$ cat src/rtl/scan_decoder_pkg.sv
// rtl/scan_decoder_pkg.sv - mode encodings and polarity-aware one-hot decode helper
package scan_decoder_pkg;

    localparam logic MODE_DIRECT = 1'b0;
    localparam logic MODE_SCAN   = 1'b1;

    localparam int MAX_SEL_W = 8;
    localparam int MAX_OUT   = 1 << MAX_SEL_W;

    // Callers slice the low 2**SEL_W bits of the result.
    function automatic logic [MAX_OUT-1:0] onehot_decode(
        input logic [MAX_SEL_W-1:0] idx,
        input logic                 active_low
    );
        logic [MAX_OUT-1:0] v;
        v      = '0;
        v[idx] = 1'b1;
        return active_low ? ~v : v;
    endfunction

endpackage

$ cat src/rtl/scan_prescaler.sv
// rtl/scan_prescaler.sv - scan step prescaler: counts while running, ticks when count reaches div
module scan_prescaler #(
    parameter int DIV_W = 16
) (
    input  logic             clk,
    input  logic             rst,
    input  logic             clear,
    input  logic             run,
    input  logic [DIV_W-1:0] div,
    output logic             tick
);

    logic [DIV_W-1:0] cnt_q, cnt_d;

    always_comb begin
        // >= rather than == so that lowering div below the running count ticks at once
        tick  = run && (cnt_q >= div);
        cnt_d = cnt_q;
        if (clear) begin
            cnt_d = '0;
        end else if (run) begin
            cnt_d = tick ? '0 : cnt_q + DIV_W'(1);
        end
    end

    always_ff @(posedge clk or posedge rst) begin
        if (rst) begin
            cnt_q <= '0;
        end else begin
            cnt_q <= cnt_d;
        end
    end

endmodule

$ cat src/rtl/scan_decoder.sv
// rtl/scan_decoder.sv - registered enable-gated N-way decoder with direct and auto-scan modes
module scan_decoder
    import scan_decoder_pkg::*;
#(
    parameter int SEL_W      = 3,
    parameter bit ACTIVE_LOW = 1'b1,
    parameter int DIV_W      = 16
) (
    input  logic                  clk,
    input  logic                  rst,
    input  logic                  g1,
    input  logic                  g2a_n,
    input  logic                  g2b_n,
    input  logic                  mode,
    input  logic [SEL_W-1:0]      sel,
    input  logic [SEL_W-1:0]      scan_last,
    input  logic [DIV_W-1:0]      div,
    output logic [2**SEL_W-1:0]   y,
    output logic [SEL_W-1:0]      cur_sel,
    output logic                  wrap
);

    localparam int OUT_N = 2**SEL_W;

    logic                 en;
    logic                 scan_entry;
    logic                 presc_clear;
    logic                 presc_run;
    logic                 tick;
    logic [MAX_OUT-1:0]   dec;

    logic                 mode_q, mode_d;
    logic [SEL_W-1:0]     index_q, index_d;
    logic [OUT_N-1:0]     y_q, y_d;
    logic [SEL_W-1:0]     cur_sel_q, cur_sel_d;
    logic                 wrap_q, wrap_d;

    scan_prescaler #(
        .DIV_W (DIV_W)
    ) u_prescaler (
        .clk   (clk),
        .rst   (rst),
        .clear (presc_clear),
        .run   (presc_run),
        .div   (div),
        .tick  (tick)
    );

    always_comb begin
        en          = g1 & ~g2a_n & ~g2b_n;
        scan_entry  = (mode == MODE_SCAN) && (mode_q == MODE_DIRECT);
        // Entry clear applies even with the enables off, so scanning always starts at channel 0.
        presc_clear = scan_entry || ((mode == MODE_DIRECT) && en);
        presc_run   = (mode == MODE_SCAN) && (mode_q == MODE_SCAN) && en;
        mode_d      = mode;

        index_d = index_q;
        wrap_d  = 1'b0;
        if (presc_clear) begin
            index_d = '0;
        end else if (tick) begin
            if (index_q >= scan_last) begin
                index_d = '0;
                wrap_d  = 1'b1;
            end else begin
                index_d = index_q + SEL_W'(1);
            end
        end

        dec       = '0;
        y_d       = {OUT_N{ACTIVE_LOW}};
        cur_sel_d = cur_sel_q;
        if (en) begin
            cur_sel_d = (mode == MODE_SCAN) ? index_d : sel;
            dec       = onehot_decode(MAX_SEL_W'(cur_sel_d), ACTIVE_LOW);
            y_d       = dec[OUT_N-1:0];
        end
    end

    always_ff @(posedge clk or posedge rst) begin
        if (rst) begin
            mode_q    <= MODE_DIRECT;
            index_q   <= '0;
            y_q       <= {OUT_N{ACTIVE_LOW}};
            cur_sel_q <= '0;
            wrap_q    <= 1'b0;
        end else begin
            mode_q    <= mode_d;
            index_q   <= index_d;
            y_q       <= y_d;
            cur_sel_q <= cur_sel_d;
            wrap_q    <= wrap_d;
        end
    end

    assign y       = y_q;
    assign cur_sel = cur_sel_q;
    assign wrap    = wrap_q;

endmodule

$ cat config.mk
export PLATFORM = ihp-sg13g2
export DESIGN_NAME = scan_decoder
export DESIGN_NICKNAME = d
export VERILOG_FILES = /design/src/rtl/scan_decoder_pkg.sv /design/src/rtl/scan_prescaler.sv /design/src/rtl/scan_decoder.sv
export SDC_FILE = /design/constraint.sdc
export NUM_CORES = 1
export LEC_CHECK = 0
export ABC_AREA = 1
export BUFFER_PORTS_ARGS = -buffer_cell sg13g2_buf_2
export CAP_MARGIN = 5
export CORE_MARGIN = 20
export CORE_UTILIZATION = 50
export DETAILED_ROUTE_END_ITERATION = 7
export PLACE_DENSITY = 0.78
export SYNTH_ARGS = -nofsm -noshare
export SYNTH_HDL_FRONTEND = slang
export SYNTH_HIERARCHICAL = 1
export SYNTH_SLANG_ARGS = --single-unit
$ cat constraint.sdc
create_clock -name clk -period 1.95 [get_ports clk]
set_clock_uncertainty 0.2 [all_clocks]
set_input_delay 0 -clock clk [delete_from_list [all_inputs] [get_ports clk]]
set_output_delay 0 -clock clk [all_outputs]
set_load 0.02 [all_outputs]
$ cat ihp-sg13g2_excerpts/config.mk
# Excerpt of ihp-sg13g2/config.mk
# A value set with ?= is a default, which the design's own settings replace.
export DONT_USE_CELLS += \
sg13g2_lgcp_1 \
sg13g2_sighold \
sg13g2_slgcp_1 \
sg13g2_dfrbp_2
export IO_PLACER_V ?= Metal2
export IO_PLACER_H ?= Metal3
export MIN_ROUTING_LAYER    ?= Metal2
export MAX_ROUTING_LAYER    ?= Metal5
$ cat ihp-sg13g2_excerpts/tech.lef
# Excerpt of ihp-sg13g2/lef/sg13g2_tech.lef
LAYER Metal2
  TYPE ROUTING ;
  DIRECTION VERTICAL ;
  PITCH 0.48 ;
  WIDTH 0.20 ;
END Metal2
LAYER Metal3
  TYPE ROUTING ;
  DIRECTION HORIZONTAL ;
  PITCH 0.42 ;
  WIDTH 0.20 ;
END Metal3
LAYER Metal4
  TYPE ROUTING ;
  DIRECTION VERTICAL ;
  PITCH 0.48 ;
  WIDTH 0.20 ;
END Metal4
LAYER Metal5
  TYPE ROUTING ;
  DIRECTION HORIZONTAL ;
  PITCH 0.42 ;
  WIDTH 0.20 ;
END Metal5
# Excerpt of ihp-sg13g2/lef/sg13g2_stdcell.lef
SITE CoreSite
  CLASS CORE ;
  SIZE 0.48 BY 3.78 ;
END CoreSite
$ cat ihp-sg13g2_excerpts/setRC.tcl
# Excerpt of ihp-sg13g2/setRC.tcl
# Resistance in kohm and capacitance in pF, per um of wire. Final timing uses extracted values instead.
set_layer_rc -layer Metal2 -resistance 2.53519E-03 -capacitance 1.69121E-04
set_layer_rc -layer Metal3 -resistance 1.54329E-03 -capacitance 1.82832E-04
set_layer_rc -layer Metal4 -resistance 6.31424E-04 -capacitance 1.66454E-04
set_layer_rc -layer Metal5 -resistance 6.84051E-04 -capacitance 8.57431E-05
set_wire_rc -signal -resistance 2.07259E-03 -capacitance 1.73072E-04
set_wire_rc -clock -resistance 2.48603E-03 -capacitance 1.44812E-04
$ cat ihp-sg13g2_excerpts/cells.lib
/* Parts of the Liberty data used for synthesis and timing (excerpt, values as in the source).
   Cells: for some kinds of gate, the type with the most total area after synthesis of the first
   run. It also covers part of the worst setup path after synthesis of the first run. Some of that
   path's arcs have their delay table, with only the index points near the path's slews and loads.
   Further tables are examples, with their first few index points only. Other cells, attributes and
   tables are omitted. */
/* ihp-sg13g2/lib/sg13g2_stdcell_typ_1p20V_25C.lib */
library (sg13g2_stdcell_typ_1p20V_25C) {
  delay_model : table_lookup;
  capacitive_load_unit (1,pf);
  leakage_power_unit : "1pW";
  time_unit : "1ns";
  voltage_unit : "1V";
  nom_temperature : 25;
  nom_voltage : 1.2;
  operating_conditions (sg13g2_stdcell_typ_1p20V_25C) {
    process : 1;
    temperature : 25;
    voltage : 1.2;
  }
  power_lut_template (POWER_7x7ds1) {
    variable_1 : input_transition_time;
    variable_2 : total_output_net_capacitance;
  }
  lu_table_template (TIMING_DELAY_7x7ds1) {
    variable_1 : input_net_transition;
    variable_2 : total_output_net_capacitance;
  }
  power_lut_template (passive_POWER_7x1ds1) {
    variable_1 : input_transition_time;
  }
  cell (sg13g2_buf_1) {
    area : 7.2576;
    pin (X) {
      direction : "output";
      function : "A";
      max_capacitance : 0.3;
      timing () {
        related_pin : "A";
        timing_sense : positive_unate;
        timing_type : combinational;
        cell_fall (TIMING_DELAY_7x7ds1) {
          index_1 ("0.0186, 0.0966");
          index_2 ("0.0234, 0.039");
          values ( \
            "0.107891, 0.142774", \
            "0.142136, 0.177085" \
          );
        }
      }
    }
    pin (A) {
      direction : "input";
      capacitance : 0.00226339;
      rise_capacitance : 0.00229273;
      fall_capacitance : 0.00223405;
    }
  }
  cell (sg13g2_dfrbpq_1) {
    area : 48.9888;
    cell_leakage_power : 510.516;
    pin (Q) {
      direction : "output";
      function : "IQ";
      max_capacitance : 0.3;
      timing () {
        related_pin : "CLK";
        timing_sense : non_unate;
        timing_type : rising_edge;
        cell_rise (TIMING_DELAY_7x7ds1) {
          index_1 ("0.0186, 0.0966, 0.174");
          index_2 ("0.001, 0.0234");
          values ( \
            "0.156312, 0.221556", \
            "0.193883, 0.259702", \
            "0.219552, 0.28525" \
          );
        }
      }
    }
    pin (CLK) {
      direction : "input";
      capacitance : 0.00276968;
      rise_capacitance : 0.00296935;
      fall_capacitance : 0.00253673;
      internal_power () {
        rise_power (passive_POWER_7x1ds1) {
          index_1 ("0.0186, 0.0966, 0.174");
          values ( \
            "0.0110468, 0.0106605, 0.0106869" \
          );
        }
      }
    }
    pin (D) {
      direction : "input";
      capacitance : 0.00141962;
      rise_capacitance : 0.00140953;
      fall_capacitance : 0.00142972;
    }
    pin (RESET_B) {
      direction : "input";
      capacitance : 0.00508666;
      rise_capacitance : 0.00509659;
      fall_capacitance : 0.00507838;
    }
    ff (IQ,IQN) {
      clear : "RESET_B'";
      clocked_on : "CLK";
      next_state : "D";
    }
  }
  cell (sg13g2_inv_1) {
    area : 5.4432;
    cell_leakage_power : 63.0032;
    pin (Y) {
      direction : "output";
      function : "!(A)";
      max_capacitance : 0.3;
      timing () {
        related_pin : "A";
        timing_sense : negative_unate;
        timing_type : combinational;
        cell_fall (TIMING_DELAY_7x7ds1) {
          index_1 ("0.0186, 0.0966");
          index_2 ("0.001, 0.0234, 0.039");
          values ( \
            "0.0198838, 0.0721482, 0.106608", \
            "0.0396842, 0.11785, 0.155482" \
          );
        }
      }
    }
    pin (A) {
      direction : "input";
      capacitance : 0.00286745;
      rise_capacitance : 0.0029192;
      fall_capacitance : 0.00281571;
    }
  }
  cell (sg13g2_nand2_1) {
    area : 7.2576;
    cell_leakage_power : 81.2456;
    pin (Y) {
      direction : "output";
      function : "!(A*B)";
      max_capacitance : 0.3;
      timing () {
        related_pin : "A";
        timing_sense : negative_unate;
        timing_type : combinational;
        cell_fall (TIMING_DELAY_7x7ds1) {
          index_1 ("0.0186, 0.0966");
          index_2 ("0.001, 0.0234");
          values ( \
            "0.0301493, 0.124142", \
            "0.0529312, 0.165599" \
          );
        }
      }
      internal_power () {
        related_pin : "B";
        rise_power (POWER_7x7ds1) {
          index_1 ("0.0186, 0.0966, 0.174");
          index_2 ("0.001, 0.0234, 0.039");
          values ( \
            "0.00191815, 0.00206323, 0.00203896", \
            "0.00176814, 0.00192937, 0.00193448", \
            "0.00188254, 0.00186873, 0.00190522" \
          );
        }
      }
    }
    pin (A) {
      direction : "input";
      capacitance : 0.00288593;
      rise_capacitance : 0.00292764;
      fall_capacitance : 0.00284422;
    }
    pin (B) {
      direction : "input";
      capacitance : 0.00297812;
      rise_capacitance : 0.00309603;
      fall_capacitance : 0.0028602;
    }
  }
  cell (sg13g2_nor2_1) {
    area : 7.2576;
    cell_leakage_power : 82.9235;
    pin (Y) {
      direction : "output";
      function : "!(A+B)";
      max_capacitance : 0.3;
    }
    pin (A) {
      direction : "input";
      capacitance : 0.00304068;
      rise_capacitance : 0.00301218;
      fall_capacitance : 0.00306918;
    }
    pin (B) {
      direction : "input";
      capacitance : 0.00291906;
      rise_capacitance : 0.00299277;
      fall_capacitance : 0.00284534;
    }
  }
  cell (sg13g2_nor2_2) {
    area : 10.8864;
    pin (Y) {
      direction : "output";
      function : "!(A+B)";
      max_capacitance : 0.3;
      timing () {
        related_pin : "B";
        timing_sense : negative_unate;
        timing_type : combinational;
        cell_rise (TIMING_DELAY_7x7ds1) {
          index_1 ("0.0186, 0.0966, 0.174");
          index_2 ("0.001, 0.0234");
          values ( \
            "0.0310609, 0.0993172", \
            "0.0515849, 0.133242", \
            "0.062146, 0.161613" \
          );
        }
      }
    }
    pin (A) {
      direction : "input";
      capacitance : 0.00580332;
      rise_capacitance : 0.0057576;
      fall_capacitance : 0.00584904;
    }
    pin (B) {
      direction : "input";
      capacitance : 0.00560432;
      rise_capacitance : 0.00575112;
      fall_capacitance : 0.00545751;
    }
  }
}
# == Use of the excerpt's cells after synthesis of the first run ==
# synth_cells_by_type
cell,n,total_area_um2
dfrbpq_1,32,1567.6
nand2_1,92,667.7
inv_1,50,272.2
nor2_1,36,261.3
buf_1,2,14.5
nor2_2,1,10.9
types not in the excerpt (20),77,809.1
total,290,3603.2

# == Slew, load and delay along the worst setup path after synthesis of the first run ==
# No wires, ideal clock.
# synth_launch
path_kind,register to register
launch_clk_at_ns,0.0000
# synth_arcs
cell,arc,edges,input_transition_ns,output_load_pF,arc_delay_ns
dfrbpq_1,CLK->Q,rise->rise,0.0000,0.0121,0.1797
inv_1,A->Y,rise->fall,0.0598,0.0086,0.0527
nand2_1,A->Y,fall->rise,0.0400,0.0049,0.0406
nor2b_1,B_N->Y,rise->rise,0.0341,0.0031,0.0908
nand2_1,B->Y,rise->fall,0.0495,0.0028,0.0529
nand2_1,A->Y,fall->rise,0.0355,0.0029,0.0332
nand2_1,A->Y,rise->fall,0.0275,0.0028,0.0407
nand2_1,A->Y,fall->rise,0.0342,0.0029,0.0328
nand2_1,A->Y,rise->fall,0.0291,0.0028,0.0412
nand2_1,A->Y,fall->rise,0.0309,0.0029,0.0318
nand2_1,A->Y,rise->fall,0.0312,0.0028,0.0418
nand2_1,A->Y,fall->rise,0.0343,0.0029,0.0328
[2 not listed],--,--,--,--,--
nand2_1,A->Y,rise->fall,0.0310,0.0028,0.0418
nand2_1,A->Y,fall->rise,0.0313,0.0057,0.0403
nand2_2,A->Y,rise->fall,0.0455,0.0221,0.0847
buf_1,A->X,fall->fall,0.0839,0.0284,0.1478
inv_1,A->Y,fall->rise,0.0952,0.0141,0.0904
nand2_2,B->Y,rise->fall,0.0764,0.0105,0.0739
nor2_2,B->Y,fall->rise,0.0517,0.0051,0.0533
xnor2_1,B->Y,rise->rise,0.0451,0.0057,0.0931
nand3_1,B->Y,rise->fall,0.0804,0.0055,0.1024
nand2_2,A->Y,fall->rise,0.0758,0.0117,0.0536
nand2_2,A->Y,rise->fall,0.0442,0.0088,0.0528
nor3_1,C->Y,fall->rise,0.0508,0.0014,0.0690
# synth_path_end
t_arrival_ns,1.6512
t_required_ns,1.6202
setup_slack_ns,-0.0310

==> metrics.md, run 1 <==
| Metric | Value |
|---|---|
| I/O pin cnt | 40 |
| Sink Count | 32 |
| Final Max Tran Viols | 0 |
| Drt pass-1 iters | 4 |
| Tapcells inserted | 0 |
| Mapped Nets | 318 |
| Critical Path Sink Type | register |
| Status | finished, violations left |
| # setup viols final | 1 |
| Initial Util | 0.537 |
| Max-cap violations | 0 |
| Origin of the worst min-delay path | g2b_n |
| RSZ-0062 raised after global routing | true |
| Crit path arrival time | 1.86 ns |
| All-layer global routing usage | 0.0615 |
| Peak VDD IR | 0.00343 V |
| Pins over their fanout limit | 0 |
| Row count | 21 |
| Die span in y | 125 um |
| Failing checks | negative setup slack |
| Vias in the first global route | approximately 1900 |
| WP buf/inv | 2 |
| Tcrit/Tclk final | 1.01 |
| Crit-path cells | inv_2 -> nor2_1 -> and2_1 -> nor2_1 -> nand2_2 -> nand2_2 -> nand2_2 -> nand2_2 -> nand2_2 -> nand2_2 -> nand2_2 -> nand2_2 -> nand2_2 -> nand2_2 -> nand2_2 -> nand2_2 -> inv_4 -> nand2_2 -> nor2_2 -> xnor2_1 -> nand3_1 -> nand2_2 -> nand2_2 -> nor3_2 |
| Top fanout value on the critical path | 3 |
| Core Region | 6710 um^2 |
| Worst reg2reg path startpoint | u_prescaler/cnt_q[2] |
| GRT overflow | 0 |
| Worst Setup SP | u_prescaler/cnt_q[2] |
| Vias | 1981 |
| Fraction of the mapped netlist area in simple logic gates | 0.393 |
| First-pass GRT wire length | between 10000 and 15000 um |
| CP delay by family, top | simple AND/OR/NAND/NOR gates |
| Xor/xnor share of the synthesized area | 0.0201 |
| Placed cell count | 347 |
| H-tree levels | 3 |
| Worst rel slew slack | 0.910 |
| Required time of the critical path | 1.84 ns |
| TritonCTS Buffers | 9 |
| DP HPWL | 5160 um |
| Worst-skew pair later-pin latency | 0.22 ns |
| Total Wirelength | about 7100 um |
| Post-synthesis mux area share | 0 |
| Fin cells | between 300 and 400 |
| Area delta synth->final | 27.2% |
| CTS tree | built |
| FF+latch count, synth | 32 |
| Initial antenna violation count | 0 |
| Hold Slack | 0.0345 ns |
| Compound-Gate Fraction of Synth Area | 0.0579 |
| Ys flop type | dfrbpq_1 |
| Critical path launch point type | register |
| Vias/cell | 5.28 |
| Max Root-Sink Buffers | 2 |
| # DRC | 0 |
| Final Net Count | approximately 410 |
| Post-placement cell area | 4080 um^2 |
| Setup CP Type | reg -> reg |
| Avg Inst Size Synth | around 12 um^2 |
| Pin count of the biggest net entering global routing | 9 |
| DR iter-0 viols | 84 |
| Syn. warnings | 4 |
| Max stage delay on crit path | ~0.2 ns |
| Final Hold Fails | 0 |
| Avg WL per Cell | around 19 um |
| N_diodes | 0 |
| Port Buffers | 39 |
| Slowest cell on crit path | dfrbpq_2 |
| Finished Cell Area | around 4600 um^2 |
| Die ar. | 15600 um^2 |
| Period minus WS final | 1.97 ns |
| Pwr dens | 309 nW/um^2 |
| Clock transition at the registers of the reported paths | ~0.04 ns |
| Pin slew with the least headroom to its limit | 0.226 ns |
| Unique masters post-synth | 26 |
| Seq/Total Area, Yosys | 0.435 |
| Synth Cell Area | 3600 um^2 |
| Pleak | ~160 nW |
| Filler cells | 340 |
| Antenna Nets Post-Route | 0 |
| Crit-path most repeated cell | nand2_2 |
| Mapped Cells | 290 |
| RD Place Congestion | 0.539 |
| Chip Width | 125 um |
| Setup slack after layout | -0.0152 ns |
| Clock Root Buffer | buf_4 |
| Share of layout cells above drive strength 1 | 0.285 |
| Combinational family with the most area after synthesis | simple AND/OR/NAND/NOR gates |
| Type of the tightest min-delay check | in -> reg |
| Fmax | 0.509 GHz |
[registers in the layout (all words and copies together) (netlist names)]
name               flops
index_q                3
mode_q                 1
u_prescaler/cnt_q     16
wrap                   1
cur_sel                3
y                      8
[tightest hold or removal path: stages]
cell and delay [ns]:
buf_2 0.05, inv_1 0.03, nand3_1 0.08, inv_1 0.14
nand2_1 0.07, nand2_1 0.05
[per-stage QoR]
stage | setup WS, ns | power (mW) | utilization | TNS, ns
after detailed placement | 0.0127 | 1.07 | 0.608 | 0
after floorplan | 0.00499 | 1.01 | - | 0
after global routing | -0.170 | 1.47 | 0.683 | -1.36
final | -0.0152 | 1.42 | 0.683 | -0.0152
after global placement | 0.0454 | 1.06 | 0.608 | 0
after CTS | 0.0261 | 1.40 | 0.655 | 0
[routing by layer]
metal	vias to the layer above	track usage	share of wire	wire (um)
Metal5	-	0	0	0
Metal4	0	0	0.033	236
Metal3	41	0.0930	0.38	2700
Metal2	865	0.162	0.59	4170
Metal1	1075	-	-	-
[area by class of cell]
type,instances,area (um^2),area share
sequential,32,1580,0.344
inverter,54,323,0.0705
timing repair buffer,79,744,0.162
multi-input combinational,201,1810,0.394
clock buffer,9,131,0.0285
[layout by cell type, fill, tap and decap left out, drive strengths merged, types with 2 or more instances in the layout]
master,count
dfrbpq,32
o21ai,6
nand2b,3
buf,77
inv,54
nand2,104
xnor2,3
nand3,5
a22oi,4
xor2,2
and3,3
nand4,2
a21oi,10
and2,4
nor2b,2
dlygate4sd3,10
nor3,14
nor2,37
[cell usage after synthesis, types with 2 or more instances]
cell | n | share of area
nor2b_1 | 2 | 0.0050
inv_2 | 2 | 0.0040
and2_1 | 4 | 0.010
o21ai_1 | 6 | 0.015
buf_1 | 2 | 0.0040
a22oi_1 | 4 | 0.012
inv_1 | 50 | 0.076
xor2_1 | 2 | 0.0081
nand2_2 | 12 | 0.036
nand2b_1 | 3 | 0.0076
nor2_1 | 36 | 0.073
a21oi_1 | 9 | 0.023
dfrbpq_1 | 32 | 0.44
nand2_1 | 92 | 0.19
nor3_2 | 3 | 0.014
and3_1 | 3 | 0.011
nor3_1 | 11 | 0.028
inv_4 | 2 | 0.0060
nand4_1 | 2 | 0.0060
nand3_1 | 5 | 0.013
xnor2_1 | 3 | 0.012
[kinds of logic (layout without fill, tap and decap cells)]
| group | Yosys count | in the layout |
|---|---|---|
| compound gates | 21 | 21 |
| xor+xnor | 5 | 5 |
| buf+inv | 57 | 142 |
| flops | 32 | 32 |
| simple gates | 175 | 175 |
[power breakdown]
| group | internal [mW] | total, mW | switching (mW) |
|---|---|---|---|
| clock | 0.169 | 0.324 | 0.155 |
| sequential | 0.920 | 0.931 | 0.0101 |
| combinational | 0.0701 | 0.162 | 0.0914 |
| total | 1.16 | 1.42 | 0.256 |
[final timing paths]
path | end | slack, ns | depth (start not counted)
hold reg to reg | u_prescaler/cnt_q[12] | 0.11 | 2
hold / removal | cur_sel[1] | 0.03 | 6
max in group asynchronous | u_prescaler/cnt_q[14] | 0.77 | 5
setup / recovery | y[5] | -0.02 | 24
min in group asynchronous | u_prescaler/cnt_q[13] | 0.24 | 3
setup reg to reg | y[5] | -0.02 | 24
[timing repair]
action                                 CTS  global route
setup buffers                            0             8
resized for setup                        2            39
pin swaps                                0            18
endpoints found under the hold margin   19             0
setup endpoints to repair                2            20
hold buffers                            11             0
Note: power is estimated with default switching activity, not from simulation.
==> run 2: changes to the inputs <==
Settings changed: CORE_MARGIN 20 to not set, CTS_CLUSTER_SIZE set to 7, SETUP_SLACK_MARGIN set to 0.05.
==> metrics.md, run 2 (synthesis gave the netlist of run 1 again) <==
| Metric | Value |
|---|---|
| Commonest non-fill, non-tap cell in the layout | nand2_1 |
| Worst reg2reg path startpoint | u_prescaler/cnt_q[2] |
| Switching pwr | 0.253 mW (-1.3%) |
| # setup viols final | 3 (+2) |
| Pin slew with the least headroom to its limit | 0.232 ns (+0.00551 ns) |
| First-pass GRT wire length | 11300 um (+3.9%) |
| Filler cells | 362 (+6.5%) |
| Worst-skew pair later-pin latency | 0.22 ns (about the same) |
| CTS tree | built |
| Fmax | 0.511 GHz (+0.37%) |
| Critical path launch point type | register |
| # DRC | 0 (unchanged) |
| Setup slack after layout | -0.00794 ns (+0.00728 ns) |
| Peak VDD IR | 0.00688 V (+100%) |
| DR iter-0 viols | 101 (+20%) |
| Combinational power share | 0.117 (+0.003) |
| Internal power | 1.17 mW (+0.75%) |
| Wire length on Metal3 | 2760 um (+2.3%) |
| Vias | 2003 (+1.1%) |
| Initial Util | 0.513 (-0.0244) |
| Max-cap violations | 0 (unchanged) |
| N_diodes | 0 (unchanged) |
| Initial antenna violation count | 0 (unchanged) |
| Max reg flops | 16 (unchanged) |
| Hold Crit Depth | 6 (unchanged) |
| Worst slack at placement | 0.00902 ns (-0.00363 ns) |
| Vias in the first global route | 1974 (+3.2%) |
| Pin count of the biggest net entering global routing | 9 (unchanged) |
| RSZ-0062 raised after global routing | true |
| Vias/cell | 5.26 (-0.48%) |
| Critical Path Sink Type | register |
| Most frequent cells in the layout | nand2_1 (78), inv_1 (48), buf_2 (43), nor2_1 (36), dfrbpq_1 (29) |
| GRT overflow | 0 (unchanged) |
| Final Net Count | 411 (+1.5%) |
| Drt pass-1 iters | 4 (unchanged) |
| Most flops, register | u_prescaler/cnt_q |
| Top fanout value on the critical path | 3 (unchanged) |
| R2R cell count | 25 (+4.2%) |
| WHS Endpoint | y[2] |
| Crit path arrival time | 1.86 ns (about the same) |
| Sink Count | 32 (unchanged) |
| Sequential share of power | 0.656 (about the same) |
| All-layer global routing usage | 0.0702 (+0.00873) |
| Metal2 WL | 4130 um (-0.94%) |
| Row count | 22 (+4.8%) |
| Core Region | 7030 um^2 (+4.8%) |
| DP HPWL | 5000 um (-3.0%) |
| Slowest cell on crit path | dfrbpq_2 |
| H-tree levels | 3 (unchanged) |
| Tcrit/Tclk final | 1.00 (-0.00373) |
| Hold Slack | 0.0459 ns (+0.0114 ns) |
| Clock transition at the registers of the reported paths | 0.04 ns (about the same) |
| TritonCTS Buffers | 9 (unchanged) |
| Avg WL per Cell | 18.7 um (-1.3%) |
| Tapcells inserted | 0 (unchanged) |
| Worst rel slew slack | 0.908 (-0.00220) |
| Crit-path most repeated cell | nand2_2 |
| Pwr dens | 306 nW/um^2 (-0.88%) |
| Status | finished, violations left |
| Die span in y | 120 um (-4.0%) |
| I/O pin cnt | 40 (unchanged) |
| Metal4 wire len | 231 um (-2.1%) |
| Pins over their fanout limit | 0 (unchanged) |
| Period minus WS final | 1.96 ns (-0.00728 ns) |
| Required time of the critical path | 1.85 ns (about the same) |
| Final Max Tran Viols | 0 (unchanged) |
| Setup CP Type | reg -> reg |
| Net Sw Frac | 0.178 (-0.00299) |
| Max stage delay on crit path | 0.20 ns (about the same) |
| Reg2reg end | y[6] |
| Port Buffers | 39 (unchanged) |
| Pleak | 175 nW (+11%) |
| Max Root-Sink Buffers | 2 (unchanged) |
| Type of the tightest min-delay check | in -> reg |
| Die ar. | 14400 um^2 (-7.8%) |
| Chip Width | 120 um (-4.0%) |
| RD Place Congestion | 0.522 (-3.1%) |
| Area delta synth->final | 28.8% |
| Antenna Nets Post-Route | 0 (unchanged) |
| Total Wirelength | 7120 um (+0.24%) |
| Flop2flop setup slack | -0.008 ns (about the same) |
| Origin of the worst min-delay path | g2b_n |
| Clk pwr share | 0.228 (about the same) |
| Clock Root Buffer | buf_4 |
| Failing checks | negative setup slack |
| Final Hold Fails | 0 (unchanged) |
| Worst Setup SP | u_prescaler/cnt_q[2] |
| Share of layout cells above drive strength 1 | 0.260 (-0.0255) |
-- run 2: changes by cell type in the layout (fill, tap and decap cells not counted), sizes merged --
cell	before	now
dlygate4sd2	1	0
buf	77	83
dlygate4sd3	10	11
-- run 2: area by class of cell --
class | count | area, um^2 | area share
Inverter | 54 | 319 | 0.0688
Multi-Input combinational cell | 201 | 1770 | 0.382
Sequential cell | 32 | 1570 | 0.339
Clock buffer | 9 | 131 | 0.0281
Timing Repair Buffer | 85 | 844 | 0.182
-- run 2: through the flow --
stage	TNS, ns	util	total power [mW]	instance area [um^2]	cells
finish	-0.0123	0.661	1.42	4640	381
CTS	0	0.624	1.41	4390	365
detailed placement	0	0.576	1.07	4050	342
global placement	0	0.576	1.07	4050	342
floorplan	0	-	1.01	3620	290
global route	-1.88	0.661	1.48	4640	381
-- run 2: how the worst max path moves through the flow --
stage | to | slack (ns) | cells after the start
after floorplan | y[4] | 0.06 | 25
after global placement | y[1] | 0.06 | 25
after detailed placement | y[3] | 0.009 | 25
after CTS | y[5] | 0.06 | 23
after global routing | y[6] | -0.20 | 25
final | y[6] | -0.008 | 25
-- run 2: repair_timing --
| item | CTS | global route |
|---|---|---|
| hold buffers | 11 | 0 |
| endpoints found under the hold margin | 18 | 0 |
| resized for setup | 2 | 29 |
| setup endpoints to repair | 11 | 24 |
| setup buffers | 3 | 17 |
| pin swaps | 2 | 13 |
-- run 2: power groups by stage --
stage,clock network (mW),logic [mW],registers [mW]
4_1_cts,0.332,0.145,0.929
6_report,0.323,0.166,0.931
2_1_floorplan,0,0.0701,0.944
3_5_place_dp,0,0.129,0.939
5_1_grt,0.360,0.184,0.933
3_3_place_gp,0,0.127,0.938
-- run 2: worst max-delay path: cells and delay by family, from the launching register on --
family / cells / cell delay (ns)
and+or+nand+nor: 21 / 1.14
buffers and inverters: 3 / 0.17
xor gates and xnor gates: 1 / 0.12
DFF: 1 / 0.20
-- run 2: routing by layer --
layer / global-route usage / share of wire / vias to the layer above
Metal1: - / - / 1094
Metal5: 0 / 0 / -
Metal3: 0.105 / 0.39 / 51
Metal4: 0 / 0.032 / 0
Metal2: 0.185 / 0.58 / 858
==> run 3: changes to the inputs <==
==> constraint.sdc (replaced) <==
create_clock -name clk -period 1.95 [get_ports clk]
set_clock_uncertainty 0.2 [all_clocks]
set_input_delay 0.0975 -clock clk [delete_from_list [all_inputs] [get_ports clk]]
set_output_delay 0.0975 -clock clk [all_outputs]
set_load 0.02 [all_outputs]
==> metrics.md, run 3 (synthesis gave the netlist of run 1 again) <==
| Metric | Value |
|---|---|
| I/O pin cnt | 40 (unchanged) |
| Fmax | 0.498 GHz (-2.5%) |
| Critical Path Sink Type | register |
| Max-cap violations | 0 (unchanged) |
| Pin slew with the least headroom to its limit | 0.244 ns (+0.0125 ns) |
| Clock transition at the registers of the reported paths | 0.04 ns (about the same) |
| Status | finished, violations left |
| Final core occ | 0.667 (+0.00620) |
| Crit-path most repeated cell | buf_1 |
| CTS tree | built |
| N_diodes | 0 (unchanged) |
| Metal4 wire len | 360 um (+56%) |
| Top fanout value on the critical path | 3 (unchanged) |
| Die ar. | 14400 um^2 (unchanged) |
| Worst Setup SP | u_prescaler/cnt_q[3] |
| Row count | 22 (unchanged) |
| Peak VDD IR | 0.00173 V (-75%) |
| Initial Util | 0.513 (unchanged) |
| Max Used Layer | Metal4 |
| Filler cells | 381 (+5.2%) |
| Metal2 WL | 4450 um (+7.7%) |
| Crit path arrival time | 1.91 ns (+0.05 ns) |
| Port Buffers | 39 (unchanged) |
| CP delay by family, top | buffers and inverters |
| DP HPWL | 4970 um (-0.78%) |
| Sink Count | 32 (unchanged) |
| Required time of the critical path | 1.85 ns (about the same) |
| H-tree levels | 3 (unchanged) |
| GRT overflow | 0 (unchanged) |
| Worst rel slew slack | 0.903 (-0.00499) |
| Vias | 2074 (+3.5%) |
| Drt pass-1 iters | 4 (unchanged) |
| Pins over their fanout limit | 0 (unchanged) |
| Setup CP Type | reg -> reg |
| Area of the multi-input gates | 1800 um^2 (+1.2%) |
| Setup slack after layout | -0.0578 ns (-0.0499 ns) |
| All-layer global routing usage | 0.0683 (-0.00187) |
| Pin count of the biggest net entering global routing | 9 (unchanged) |
| Total Wirelength | 7530 um (+5.8%) |
| Share of layout cells above drive strength 1 | 0.263 (+0.00345) |
| Setup TNS | -0.0782 ns (-0.0659 ns) |
| Antenna Nets Post-Route | 0 (unchanged) |
| Area delta synth->final | 30.0% |
| Tapcells inserted | 0 (unchanged) |
| Type of the tightest min-delay check | in -> reg |
| Initial antenna violation count | 0 (unchanged) |
| DR iter-0 viols | 148 (+47%) |
| Worst reg2reg path startpoint | u_prescaler/cnt_q[3] |
| Pwr Total | 1.42 mW (+0.27%) |
| Pleak | 168 nW (-4.2%) |
| Commonest non-fill, non-tap cell in the layout | nand2_1 |
| RSZ-0062 raised after global routing | true |
| Register area | 1570 um^2 (+0.12%) |
| # DRC | 0 (unchanged) |
| Hold Crit Depth | 5 (-1) |
| RD Place Congestion | 0.523 (+0.15%) |
| TritonCTS Buffers | 9 (unchanged) |
| Die span in y | 120 um (unchanged) |
| Avg WL per Cell | 19.1 um (+2.1%) |
| First-pass GRT wire length | 10800 um (-4.1%) |
| Core Region | 7030 um^2 (unchanged) |
| Critical path depth | 23 (-8.0%) |
| Final Max Tran Viols | 0 (unchanged) |
| Period minus WS final | 2.01 ns (+0.0499 ns) |
| Finished Cell Area | 4680 um^2 (+0.94%) |
| Final Hold Fails | 0 (unchanged) |
| R2R cell count | 23 (-8.0%) |
| Pwr dens | 304 nW/um^2 (-0.67%) |
| Vias/cell | 5.25 (-0.13%) |
| Clock Root Buffer | buf_4 |
| Failing checks | negative setup slack |
| Wire length on Metal3 | 2720 um (-1.2%) |
| Final Net Count | 425 (+3.4%) |
| Max stage delay on crit path | 0.20 ns (about the same) |
| Most frequent cells in the layout | nand2_1 (77), buf_1 (48), inv_1 (47), buf_2 (44), nor2_1 (33) |
| Tcrit/Tclk final | 1.03 (+0.0256) |
| Max reg flops | 16 (unchanged) |
| Crit-path cells | buf_1 -> buf_1 -> buf_1 -> buf_1 -> buf_1 -> buf_1 -> buf_1 -> buf_1 -> buf_1 -> buf_1 -> buf_1 -> buf_1 -> buf_1 -> buf_1 -> buf_1 -> buf_1 -> buf_1 -> buf_1 -> buf_2 -> nor2_1 -> nor3_2 -> nand2_1 -> nand2_1 |
| Hold Slack | 0.00895 ns (-0.0369 ns) |
| Critical path launch point type | register |
| Origin of the worst min-delay path | scan_last[2] |
| WP buf/inv | 19 (+16) |
| Most flops, register | u_prescaler/cnt_q |
| # setup viols final | 3 (unchanged) |
| Vias in the first global route | 1861 (-5.7%) |
| Chip Width | 120 um (unchanged) |
| Worst-skew pair later-pin latency | 0.22 ns (about the same) |
| Post-placement cell area | 4060 um^2 (+0.31%) |
| Max Root-Sink Buffers | 2 (unchanged) |
| Slowest cell on crit path | dfrbpq_2 |
-- run 3: cell count changes in the layout (fill, tap and decap cells not counted), sizes merged --
cell | previous run | this run
buf | 83 | 101
dlygate4sd3 | 11 | 7
-- run 3: per-layer routing --
layer	track usage	vias to the layer above
Metal2	0.189	895
Metal5	0	-
Metal4	0	0
Metal1	-	1116
Metal3	0.0962	63
-- run 3: path summary, 6_finish.rpt --
| check | endpoint | slack (ns) |
|---|---|---|
| setup / recovery | u_prescaler/cnt_q[3] | -0.06 |
| hold / removal | wrap | 0.009 |
| setup reg to reg | u_prescaler/cnt_q[3] | -0.06 |
| hold reg to reg | cur_sel[1] | 0.10 |
| max in group asynchronous | u_prescaler/cnt_q[2] | 0.96 |
| min in group asynchronous | y[0] | 0.28 |
-- run 3: power by group --
group / switching (mW) / internal (mW) / total (mW)
Combinational: 0.0957 / 0.0771 / 0.173
Clock: 0.151 / 0.168 / 0.320
Sequential: 0.0109 / 0.921 / 0.932
-- run 3: layout make-up --
class	instances	area share
Multi-Input combinational cell	201	0.383
Sequential cell	32	0.336
Timing Repair Buffer	99	0.184
Inverter	54	0.0686
Clock buffer	9	0.0279
-- run 3: repair_timing --
| item | in CTS | in global routing |
|---|---|---|
| pin swaps | 3 | 15 |
| setup buffers | 4 | 31 |
| hold buffers | 7 | 0 |
| hold endpoints to repair | 13 | 0 |
| endpoints found under the setup margin | 17 | 27 |
| resized for setup | 6 | 30 |
-- run 3: worst min-delay path, cell delays in order --
cell,delay (ns)
buf_2,0.06
a21oi_2,0.06
nand2_2,0.05
buf_1,0.09
nor2_1,0.04
-- run 3: stage by stage --
step           worst slack (ns)  cells
6_report                -0.0578    395
3_3_place_gp             0.0455    344
3_5_place_dp            0.00969    344
2_1_floorplan            0.0624    290
5_1_grt                  -0.209    395
4_1_cts                  0.0529    364
